**config.mk**
```make
export PLATFORM = asap7
export DESIGN_NAME = uart_tx_ram
export DESIGN_NICKNAME = d
export VERILOG_FILES = /design/src/rtl/uart_pkg.sv /design/src/rtl/uart_tx_bit.sv /design/src/rtl/uart_tx_ram.sv
export SDC_FILE = /design/constraint.sdc
export NUM_CORES = 1
export LEC_CHECK = 0
export CORE_ASPECT_RATIO = 0.8
export CORE_MARGIN = 0.75
export CORE_UTILIZATION = 60
export CORNER = WC
export DETAILED_ROUTE_END_ITERATION = 10
export DONT_BUFFER_PORTS = 1
export PLACE_DENSITY = 0.78
export SYNTH_ARGS = -nofsm -noshare
export SYNTH_HDL_FRONTEND = slang
export SYNTH_SLANG_ARGS = --single-unit
```
**constraint.sdc**
```tcl
# times in ps, capacitances in fF
create_clock -name clk -period 1240 [get_ports clk]
set_input_delay 62 -clock clk [delete_from_list [all_inputs] [get_ports clk]]
set_output_delay 62 -clock clk [all_outputs]
set_load 0.5 [all_outputs]
```
**src/rtl/uart_pkg.sv**
```systemverilog
// Shared definitions for the RAM-playback UART transmit path.
package uart_pkg;
   localparam int unsigned UART_DATA_BITS       = 8;
   localparam int unsigned RAM_ADDR_W           = 3;
   localparam int unsigned DEFAULT_CLKS_PER_BIT = 5208;
   localparam int unsigned FRAME_BITS           = UART_DATA_BITS + 2;

   typedef enum logic [2:0] {
      IDLE      = 3'd0,
      FETCH     = 3'd1,
      LOAD      = 3'd2,
      START_BIT = 3'd3,
      DATA_BITS = 3'd4,
      STOP_BIT  = 3'd5,
      NEXT      = 3'd6
   } tx_state_t;
endpackage

```
**src/rtl/uart_tx_bit.sv**
```systemverilog
// Baud counter and 10-bit 8N1 frame shifter; tx is registered from the shifter LSB.
module uart_tx_bit
   import uart_pkg::*;
#(
   parameter int unsigned CLKS_PER_BIT = DEFAULT_CLKS_PER_BIT
) (
   input  logic                      clk,
   input  logic                      rst,
   input  logic                      load,
   input  logic [UART_DATA_BITS-1:0] data_in,
   output logic                      tx,
   output logic                      bit_tick,
   output logic                      frame_done
);
   localparam int unsigned CNT_W = (CLKS_PER_BIT > 1) ? $clog2(CLKS_PER_BIT) : 1;
   localparam logic [CNT_W-1:0] CNT_LAST = CNT_W'(CLKS_PER_BIT - 1);
   localparam logic [3:0] BIT_LAST = 4'(FRAME_BITS - 1);

   logic [CNT_W-1:0]      baud_cnt;
   logic [3:0]            bit_cnt;
   logic [FRAME_BITS-1:0] frame;
   logic                  active;

   assign bit_tick   = active && (baud_cnt == CNT_LAST);
   assign frame_done = bit_tick && (bit_cnt == BIT_LAST);

   always_ff @(posedge clk) begin
      if (rst) begin
         baud_cnt <= '0;
         bit_cnt  <= '0;
         frame    <= '1;
         active   <= 1'b0;
         tx       <= 1'b1;
      end else begin
         // Shifter refills with ones, so tx idles high once the stop bit has gone out.
         tx <= frame[0];
         if (load) begin
            frame    <= {1'b1, data_in, 1'b0};
            baud_cnt <= '0;
            bit_cnt  <= '0;
            active   <= 1'b1;
         end else if (bit_tick) begin
            frame    <= {1'b1, frame[FRAME_BITS-1:1]};
            baud_cnt <= '0;
            bit_cnt  <= bit_cnt + 4'd1;
            if (bit_cnt == BIT_LAST) begin
               active <= 1'b0;
            end
         end else if (active) begin
            baud_cnt <= baud_cnt + CNT_W'(1);
         end
      end
   end
endmodule

```
**src/rtl/uart_tx_ram.sv**
```systemverilog
// UART transmitter that plays a burst of bytes out of the receive-side RAM as 8N1 frames.
module uart_tx_ram
   import uart_pkg::*;
#(
   parameter int unsigned           CLKS_PER_BIT = DEFAULT_CLKS_PER_BIT,
   parameter int unsigned           NUM_BYTES    = 8,
   parameter logic [RAM_ADDR_W-1:0] START_ADDR   = '0
) (
   input  logic                      clk,
   input  logic                      rst,
   input  logic                      start,
   input  logic [UART_DATA_BITS-1:0] ram_rdata,
   output logic [RAM_ADDR_W-1:0]     ram_raddr,
   output logic                      ram_re,
   output logic                      tx,
   output logic                      busy,
   output logic                      done
);
   localparam logic [RAM_ADDR_W-1:0] LAST_CNT = RAM_ADDR_W'(NUM_BYTES - 1);

   tx_state_t             state, state_nxt;
   logic [RAM_ADDR_W-1:0] byte_cnt;
   logic [2:0]            bit_idx;
   logic                  last_byte;
   logic                  bit_tick;
   logic                  frame_done;

   assign last_byte = (byte_cnt == LAST_CNT);

   uart_tx_bit #(
      .CLKS_PER_BIT(CLKS_PER_BIT)
   ) u_tx_bit (
      .clk       (clk),
      .rst       (rst),
      .load      (state == LOAD),
      .data_in   (ram_rdata),
      .tx        (tx),
      .bit_tick  (bit_tick),
      .frame_done(frame_done)
   );

   always_comb begin
      state_nxt = state;
      case (state)
         IDLE:      if (start) state_nxt = FETCH;
         FETCH:     state_nxt = LOAD;
         LOAD:      state_nxt = START_BIT;
         START_BIT: if (bit_tick) state_nxt = DATA_BITS;
         DATA_BITS: if (bit_tick && (bit_idx == 3'd7)) state_nxt = STOP_BIT;
         STOP_BIT:  if (frame_done) state_nxt = NEXT;
         NEXT:      state_nxt = last_byte ? IDLE : FETCH;
         default:   state_nxt = IDLE;
      endcase
   end

   always_ff @(posedge clk) begin
      if (rst) begin
         state     <= IDLE;
         ram_raddr <= START_ADDR;
         ram_re    <= 1'b0;
         busy      <= 1'b0;
         done      <= 1'b0;
         byte_cnt  <= '0;
         bit_idx   <= '0;
      end else begin
         state <= state_nxt;
         // Strobe is registered from the next state so the RAM sees it while in FETCH.
         ram_re <= (state_nxt == FETCH);
         done   <= (state == NEXT) && last_byte;
         case (state)
            IDLE: begin
               if (start) begin
                  busy      <= 1'b1;
                  byte_cnt  <= '0;
                  ram_raddr <= START_ADDR;
               end
            end
            START_BIT: begin
               if (bit_tick) bit_idx <= '0;
            end
            DATA_BITS: begin
               if (bit_tick && (bit_idx != 3'd7)) bit_idx <= bit_idx + 3'd1;
            end
            NEXT: begin
               if (last_byte) begin
                  busy <= 1'b0;
               end else begin
                  byte_cnt  <= byte_cnt + RAM_ADDR_W'(1);
                  ram_raddr <= ram_raddr + RAM_ADDR_W'(1);
               end
            end
            default: ;
         endcase
      end
   end
endmodule

```
==> impl_metrics.py, run 1 <==
metrics = {
    "floorplan": {
        "rows": 22,
        "num_io_pins": 18,
        "die_h_microns": 7.75,
        "dieArea_sq_um": 72.2,
        "core_area_sq_um": 46.2,
        "die_x_microns": 9.32,
        "initial_utilization_pct": 63.5,
    },
    "power": {
        "peakVddDrop_uv": 811,
        "p_leak_uw": 0.374,
        "power.density_nw_per_um2": 2010,
    },
    "grt": {
        "grt_pass1_wl_microns": 795,
        "grt.overflow.total": 0,
        "grt_use_total_pct": 8.52,
        "grt_max_degree": 16,
        "grt_pass1_vias": 1858,
    },
    "timing": {
        "tightest_slew_ps": 209,
        "maxSlewViolCount": 0,
        "skew_ps": 7.52,
        "setup_tns_ps": 0,
        "worst_hold_slack_ps": 9.69,
        "slew_headroom_pct": 34.7,
        "rsz0062_at_grt": "no",
        "period_share_pct": 45.7,
        "setup_viol": 0,
        "finalWorstSetupSlack_ps": 673,
        "fmax_mhz": 1760,
        "hold_violations": 0,
        "fin_crit_ps": 567,
    },
    "run": {
        "cap_violations": 0,
    },
    "min_path": {
        "worst_hold_path.endpoint": "u_tx_bit.tx",
        "hold_class": "input port to flip-flop",
        "hold_path_depth": 2,
        "min_from": "rst",
    },
    "yosys": {
        "syn_nets": 236,
        "synth-seq-cells": 43,
        "synth_xor_xnor_area_share_pct": 4.43,
        "ys_warn_count": 1,
        "syn_inst": 225,
        "yosys-top-cells-count": "DFFHQNx1, AO21x1, INVx1, OR3x1, AND3x1",
        "synth_area_sq_um": 29.3,
        "synth.largest_area_cell": "DFFHQNx1",
        "synth-simple-area-share_pct": 29.9,
        "seq_area_frac_synth_pct": 42.8,
        "synthArstFlopShare_pct": 0,
        "synthTopCellsByArea": "DFFHQNx1, AO21x1, OR3x1, AND3x1, OAI21x1",
        "synth_cell_type_count": 27,
        "synth-adder-area-share_pct": 0,
        "synth_area_per_cell_sq_um": 0.130,
        "synth-main-ff-cell": "DFFHQNx1",
        "synth_comb_area_leader": "simple AND/OR/NAND/NOR gates",
        "synth_compound_area_share_pct": 16.2,
        "yosysMostFrequentCell": "DFFHQNx1",
        "synth_top_area_share_pct": 42.8,
    },
    "routing": {
        "ant_nets": 0,
        "drc": 0,
        "routedWlPerCell_microns": 1.69,
        "routed_wl_microns": 469,
        "dr.pass1.iters": 3,
        "drtIter0Drc": 15,
        "vias_per_cell": 7.05,
        "vias": 1952,
    },
    "cells_and_area": {
        "area_growth_pct": 7.11,
        "nets": 243,
        "insertedDiodeCount": 0,
        "n_fill_cell": 233,
        "post-route-util_pct": 68.0,
        "drive_above_1_share_pct": 21.9,
        "fin_area_sq_um": 31.4,
    },
    "clocking": {
        "cts-root-buf": "BUFx2",
        "clock-sinks": 43,
        "htree_levels": 2,
        "cts-resized-gates": 0,
        "clk_pin_slew_ps": 60,
        "cts_hold_buf": 3,
        "clkLatencyLatePin_ps": 81,
        "cts_setup_buffers": 0,
        "cts_tree": "built",
        "clock_path_buffers": 2,
        "cts_inserted_buffers": 5,
    },
    "placed_design": {
        "port_buffers": 0,
        "place.gp.congestion": 0.508,
        "place_ws_ps": 684,
        "placed_area_sq_um": 29.6,
        "hpwlAfterDp_microns": 323,
    },
    "worst_setup_path": {
        "path_max_fanout": 15,
        "crit_type": "flip-flop to flip-flop",
        "reg2reg_to": "state[1]",
        "cp.required_ps": 1301,
        "cp-end-kind": "flip-flop",
        "r2r-start": "u_tx_bit.active",
        "cp-start-kind": "flip-flop",
        "arrival_ps": 628,
        "reg2reg_slack_ps": 673,
        "reg2reg_depth": 5,
    },
    "outcome": {
        "status": "completed",
    },
}
[where the power goes]
| group | internal [uW] | total [uW] | switching (uW) |
|---|---|---|---|
| logic | 2.85 | 5.88 | 2.79 |
| clock network | 11.2 | 21.5 | 10.3 |
| registers | 34.1 | 35.7 | 1.45 |
[routing by layer]
layer	wire length [microns]	vias up	global-route usage (%)
M5	15	0	2.94
M2	179	1024	19.1
M1	-	783	-
M7	0	-	0
M6	0	0	0
M3	227	126	16.6
M4	47	19	2.92
[through the flow]
step                      power, uW  cells
after floorplan                42.1    225
after CTS                      62.8    269
final                          63.0    277
after detailed placement       42.2    258
after global routing           64.7    277
after global placement         42.0    258
[cells by family after synthesis]
| family | after synthesis |
|---|---|
| AO/OA/AOI/OAI | 46 |
| XOR/XNOR | 8 |
| buffers and inverters | 34 |
| flip-flops | 43 |
| AND/OR/NAND/NOR | 94 |
[flip-flops by register name (all words and copies together), names as in the netlist]
name	count
u_tx_bit.frame	9
ram_re	1
u_tx_bit.bit_cnt	4
bit_idx	3
ram_raddr	3
u_tx_bit.tx	1
u_tx_bit.active	1
byte_cnt	3
state	3
u_tx_bit.baud_cnt	13
busy	1
done	1
[final cells by class]
| class | instances | area (sq um) | area share, % |
|---|---|---|---|
| multi-input combinational | 148 | 14.8 | 47.1 |
| sequential | 43 | 12.5 | 39.9 |
| tap | 44 | 1.28 | 4.09 |
| inverter | 23 | 1.01 | 3.20 |
| clock buffer | 8 | 0.977 | 3.11 |
| timing repair buffer | 11 | 0.802 | 2.55 |
[how the worst max path moves through the flow]
stage	cells after the start	slack [ps]	startpoint	end
detailed placement	5	684	u_tx_bit.active	u_tx_bit.bit_cnt[0]
CTS	5	679	u_tx_bit.active	state[1]
global route	5	661	u_tx_bit.active	u_tx_bit.bit_cnt[0]
floorplan	6	756	u_tx_bit.active	bit_idx[2]
finish	5	673	u_tx_bit.active	state[1]
global placement	5	699	u_tx_bit.active	u_tx_bit.bit_cnt[0]
[cell usage in the layout (no fill, tap or decap), drive strengths merged]
cell type	Yosys	final
AND2	11	11
AND3	19	19
AND4	3	3
AO21	23	23
AO33	1	1
AOI21	3	3
AOI211	1	1
BUF	11	19
DFFHQN	43	43
INV	23	23
NAND2	13	13
NAND3	1	1
NOR2	5	5
NOR3	2	2
OA21	3	3
OA211	2	2
OAI21	13	13
OR2	5	5
OR3	23	23
OR4	8	8
OR5	4	4
XNOR2	4	4
XOR2	4	4
[worst max-delay path, cell delays in order, from the launching register on]
cell and delay (ps):
DFFHQNx1 119, OR4x1 77, OR5x2 130, NOR2x1 116
AO21x1 53, AND4x1 45
No activity file was read; power rests on OpenSTA's default activity.
==> run 2, diff against run 1 <==
==> constraint.sdc (replaced) <==
# times in ps, capacitances in fF
create_clock -name clk -period 573 [get_ports clk]
set_input_delay 28.65 -clock clk [delete_from_list [all_inputs] [get_ports clk]]
set_output_delay 28.65 -clock clk [all_outputs]
set_load 0.5 [all_outputs]
==> run 2 against run 1 <==
Compared with the run above:
- final area grew 0.60%
- hold slack lost 5.9 ps
- clock-buffer cell count shrank 2
- die area is the same
- flip-flop and latch count is the same
- wire length shrank 2.8%
- non-clock buffer count grew 10
- critical endpoint is now u_tx_bit.frame[1]
==> impl_metrics.py, run 2 (synthesized netlist as in run 1, its figures left out) <==
metrics = {
    "cells_and_area": {
        "final_common_cell": "DFFHQNx1",
        "nets": 253,
        "fin_cells": 285,
        "insertedDiodeCount": 0,
        "regMostFlops": "u_tx_bit.baud_cnt",
        "most-common-layout-cells": "DFFHQNx1, BUFx2, INVx1, OR3x1, AO21x1",
        "top_regs": "u_tx_bit.baud_cnt x13, u_tx_bit.frame x9, u_tx_bit.bit_cnt x4",
        "area_growth_pct": 7.76,
        "largest_reg_flops": 13,
        "n_fill_cell": 236,
        "drive_above_1_share_pct": 24.5,
    },
    "clocking": {
        "cts-root-buf": "BUFx2",
        "clk_pin_slew_ps": 55,
        "cts_tree": "built",
        "cts_inserted_buffers": 5,
        "clock_path_buffers": 2,
        "clkLatencyLatePin_ps": 78,
        "clock-sinks": 43,
        "cts_setup_buffers": 0,
        "htree_levels": 2,
    },
    "grt": {
        "grt_pass1_wl_microns": 761,
        "grt.overflow.total": 0,
        "grt_pass1_vias": 1859,
        "grt_use_total_pct": 8.09,
        "grt_max_degree": 17,
    },
    "floorplan": {
        "die_x_microns": 9.32,
        "initial_utilization_pct": 63.5,
        "die_h_microns": 7.75,
        "dieArea_sq_um": 72.2,
        "rows": 22,
        "num_io_pins": 18,
        "core_area_sq_um": 46.2,
    },
    "routing": {
        "routed_wl_microns": 456,
        "drt-m2-wl_microns": 188,
        "wl_m3_microns": 229,
        "routedWlPerCell_microns": 1.60,
        "drc": 0,
        "dr.pass1.iters": 3,
        "vias_per_cell": 6.80,
        "drtIter0Drc": 82,
        "vias": 1937,
        "ant_nets": 0,
        "wl_m4_microns": 27,
    },
    "timing": {
        "setup_viol": 0,
        "finalWorstSetupSlack_ps": 48.3,
        "fin_crit_ps": 525,
        "period_share_pct": 91.6,
        "tightest_slew_ps": 168,
        "hold_violations": 0,
        "setup_tns_ps": 0,
        "rsz0062_at_grt": "no",
        "fmax_mhz": 1910,
        "slew_headroom_pct": 47.5,
        "skew_ps": 7.31,
        "maxSlewViolCount": 0,
    },
    "power": {
        "p_clk_share_pct": 23.9,
        "swShare_pct": 24.8,
        "p_switching_uw": 29.6,
        "comb_power_share_pct": 12.1,
        "p_leak_uw": 0.374,
        "peakVddDrop_uv": 1780,
        "seq_power_share_pct": 64.0,
        "internal-power_uw": 89.2,
        "power.density_nw_per_um2": 3770,
    },
    "worst_setup_path": {
        "arrival_ps": 604,
        "crit_family": "simple AND/OR/NAND/NOR gates",
        "crit_type": "flip-flop to flip-flop",
        "path_cells": "OR4x1 -> OR5x2 -> NOR2x1 -> BUFx2 -> OAI21x1 -> AO21x1",
        "cp.required_ps": 652,
        "cp-start-kind": "flip-flop",
        "slowest_stage": "OR5x2",
        "cpPeakStageDelay_ps": 130,
        "critical_path_buf_inv_count": 1,
        "path_max_fanout": 15,
        "cp-end-kind": "flip-flop",
    },
    "placed_design": {
        "place.gp.congestion": 0.553,
        "place_inst": 261,
        "port_buffers": 0,
        "hpwlAfterDp_microns": 330,
        "place_ws_ps": 60.7,
    },
    "outcome": {
        "status": "completed",
    },
    "run": {
        "cap_violations": 0,
    },
    "min_path": {
        "hold_class": "input port to flip-flop",
    },
}
## run 2: worst min-delay path: cells and delay by family
| family | cells | cell delay (ps) |
|---|---|---|
| compound gates | 2 | 59 |
| buf+inv | 1 | 23 |
## run 2: through the flow
| stage | power (uW) | util (%) | area [sq um] | hold WS [ps] |
|---|---|---|---|---|
| 3_5_place_dp | 91.3 | 64.6 | 29.8 | 22.0 |
| 5_1_grt | 122 | 68.4 | 31.6 | 2.51 |
| 6_report | 119 | 68.4 | 31.6 | 3.77 |
| 4_1_cts | 119 | 67.9 | 31.4 | 0.142 |
| 2_1_floorplan | 90.6 | - | 29.3 | 55.4 |
| 3_3_place_gp | 91.0 | 64.6 | 29.8 | 21.8 |
## run 2: path summary, 6_finish.rpt
| kind | endpoint | start | slack, ps | depth (start not counted) |
|---|---|---|---|---|
| max | u_tx_bit.frame[1] | u_tx_bit.baud_cnt[0] | 48 | 6 |
| min | u_tx_bit.frame[6] | ram_rdata[5] | 4 | 3 |
| max reg2reg | u_tx_bit.frame[1] | u_tx_bit.baud_cnt[0] | 48 | 6 |
| min reg2reg | byte_cnt[2] | byte_cnt[2] | 78 | 1 |
## run 2: metal layers
| metal | share of wire [%] | GRT usage, % |
|---|---|---|
| M6 | 0 | 0 |
| M4 | 5.9 | 2.70 |
| M7 | 0 | 0 |
| M3 | 50 | 16.7 |
| M5 | 2.4 | 1.60 |
| M2 | 41 | 18.2 |
## run 2: power by group through the flow
stage               Combinational, uW  Sequential [uW]  Clock (uW)
floorplan                        12.0             78.6           0
global placement                 11.9             79.2           0
detailed placement               12.1             79.2           0
CTS                              14.1             76.2        28.5
global route                     15.2             76.4        30.5
finish                           14.4             76.2        28.5
## run 2: final cells by class
type,count,area [sq um],share of cell area (%)
Tap cell,44,1.28,4.06
Sequential cell,43,12.5,39.7
Inverter,23,1.01,3.18
Clock buffer,6,0.437,1.38
Timing Repair Buffer,21,1.53,4.85
Multi-Input combinational cell,148,14.8,46.8
## run 2: repair_timing
action                                 in CTS  in global routing
endpoints found under the hold margin      24                  3
gates resized for setup                     0                  0
hold buffers                               15                  3
==> run 3, diff against run 2 <==
--- a/config.mk
+++ b/config.mk
@@ -5,7 +5,6 @@
 export SDC_FILE = /design/constraint.sdc
 export NUM_CORES = 1
 export LEC_CHECK = 0
-export CORE_ASPECT_RATIO = 0.8
 export CORE_MARGIN = 0.75
 export CORE_UTILIZATION = 60
 export CORNER = WC
==> run 3 against run 2 <==
Compared with the run above:
- via count rose by 0.36%
- wire length fell by 2.2%
- critical endpoint is now bit_idx[2]
- clock skew rose by 0.62 ps
- total power barely moved
- largest power group unchanged
- final area rose by 0.32%
- cell count rose by 1.8%
==> impl_metrics.py, run 3 (synthesized netlist as in run 1, its figures left out) <==
metrics = {
    "outcome": {
        "status": "completed",
    },
    "placed_design": {
        "place_inst": 267,
        "placed_area_sq_um": 30.0,
        "place.gp.congestion": 0.594,
        "hpwlAfterDp_microns": 321,
        "port_buffers": 0,
    },
    "worst_setup_path": {
        "slowest_stage": "OR5x2",
        "crit_type": "flip-flop to flip-flop",
        "r2r-start": "u_tx_bit.baud_cnt[0]",
        "cp.required_ps": 637,
        "crit_family": "simple AND/OR/NAND/NOR gates",
        "arrival_ps": 575,
        "critical_path_buf_inv_count": 0,
        "cpPeakStageDelay_ps": 129,
        "cp-start-kind": "flip-flop",
        "path_max_fanout": 15,
        "path_cells": "OR4x1 -> OR5x2 -> AOI211x1 -> AND3x1 -> OA211x2",
        "cp-end-kind": "flip-flop",
        "startpoint": "u_tx_bit.baud_cnt[0]",
    },
    "cells_and_area": {
        "final_common_cell": "DFFHQNx1",
        "fin_cells": 290,
        "drive_above_1_share_pct": 24.2,
        "area_growth_pct": 8.11,
        "largest_reg_flops": 13,
        "regMostFlops": "u_tx_bit.baud_cnt",
        "top_regs": "u_tx_bit.baud_cnt x13, u_tx_bit.frame x9, u_tx_bit.bit_cnt x4",
        "nets": 252,
        "fin_area_sq_um": 31.7,
        "most-common-layout-cells": "DFFHQNx1, BUFx2, INVx1, OR3x1, AO21x1",
        "insertedDiodeCount": 0,
    },
    "clocking": {
        "clock-sinks": 43,
        "cts-root-buf": "BUFx2",
        "htree_levels": 2,
        "cts_tree": "built",
        "cts_setup_buffers": 0,
        "clock_path_buffers": 2,
        "cts_inserted_buffers": 5,
        "clkLatencyLatePin_ps": 79,
        "clk_pin_slew_ps": 56,
    },
    "routing": {
        "vias": 1944,
        "routed_wl_microns": 446,
        "drtIter0Drc": 25,
        "drc": 0,
        "dr.pass1.iters": 3,
        "vias_per_cell": 6.70,
        "routedWlPerCell_microns": 1.54,
        "ant_nets": 0,
    },
    "timing": {
        "worst_hold_slack_ps": 2.33,
        "skew_ps": 7.92,
        "rsz0062_at_grt": "no",
        "hold_violations": 0,
        "setup_viol": 0,
        "fin_crit_ps": 511,
        "fmax_mhz": 1960,
        "maxSlewViolCount": 0,
        "period_share_pct": 89.2,
        "slew_headroom_pct": 48.5,
        "setup_tns_ps": 0,
        "tightest_slew_ps": 165,
    },
    "power": {
        "comb_power_share_pct": 11.9,
        "seq_power_share_pct": 64.0,
        "power.density_nw_per_um2": 3760,
        "p_clk_share_pct": 24.1,
        "internal-power_uw": 89.0,
        "p_switching_uw": 29.7,
        "swShare_pct": 24.9,
        "p_leak_uw": 0.373,
        "power_uw": 119,
        "peakVddDrop_uv": 911,
    },
    "grt": {
        "grt_pass1_wl_microns": 760,
        "grt_pass1_vias": 1862,
        "grt_max_degree": 17,
        "grt.overflow.total": 0,
        "grt_use_total_pct": 8.36,
    },
    "floorplan": {
        "die_h_microns": 8.49,
        "rows": 25,
        "num_io_pins": 18,
        "die_x_microns": 8.49,
        "core_area_sq_um": 47.0,
        "initial_utilization_pct": 62.4,
        "dieArea_sq_um": 72.1,
    },
    "min_path": {
        "hold_class": "input port to flip-flop",
        "min_from": "ram_rdata[4]",
    },
    "run": {
        "cap_violations": 0,
    },
}
[run 3: changes by cell type in the layout (fill, tap and decap cells not counted), sizes merged]
cell	delta
BUF	-1
[run 3: worst min-delay path: cells and delay by family]
| family | cells | cell delay [ps] |
|---|---|---|
| AOI/OAI and AO/OA | 2 | 58 |
| buffers and inverters | 1 | 23 |
[run 3: worst paths after layout]
path	cells after the start	slack (ps)	endpoint
worst min-delay path	3	2	u_tx_bit.frame[5]
worst max register to register	5	62	bit_idx[2]
worst max-delay path	5	62	bit_idx[2]
worst min register to register	1	77	byte_cnt[2]
[run 3: layer usage]
| metal | vias up | global-route usage, % | routed length [microns] | share of wire, % |
|---|---|---|---|---|
| M7 | - | 0 | 0 | 0 |
| M4 | 24 | 2.57 | 27 | 6.1 |
| M3 | 92 | 17.3 | 225 | 50 |
| M6 | 0 | 0 | 0 | 0 |
| M5 | 0 | 2.26 | 17 | 3.8 |
| M2 | 1029 | 18.3 | 176 | 39 |
| M1 | 799 | - | - | - |
[run 3: timing repair]
action / 4_1_cts / 5_1_grt
hold endpoints to repair: 24 / 5
resized for setup: 0 / 0
endpoints found under the setup margin: 0 / 0
hold buffers: 12 / 5
[run 3: cell type report]
class | instances | area, sq um
Multi-Input combinational cell | 148 | 14.8
Clock buffer | 6 | 0.437
Tap cell | 50 | 1.46
Sequential cell | 43 | 12.5
Fill cell | 252 | 15.3
Timing Repair Buffer | 20 | 1.46
Inverter | 23 | 1.01
[run 3: power groups by stage]
| stage | Combinational (uW) | Clock, uW | Sequential (uW) |
|---|---|---|---|
| 3_3_place_gp | 11.8 | 0 | 79.2 |
| 5_1_grt | 15.0 | 30.5 | 76.4 |
| 3_5_place_dp | 12.1 | 0 | 79.2 |
| 6_report | 14.2 | 28.7 | 76.2 |
| 2_1_floorplan | 12.0 | 0 | 78.6 |
| 4_1_cts | 13.7 | 28.6 | 76.2 |
[run 3: stage by stage]
step           utilization (%)  setup slack (ps)
3_3_place_gp              63.8              77.5
5_1_grt                   67.4              38.0
3_5_place_dp              63.8              66.2
2_1_floorplan                -              89.4
6_report                  67.4              62.1
4_1_cts                   66.6              62.7
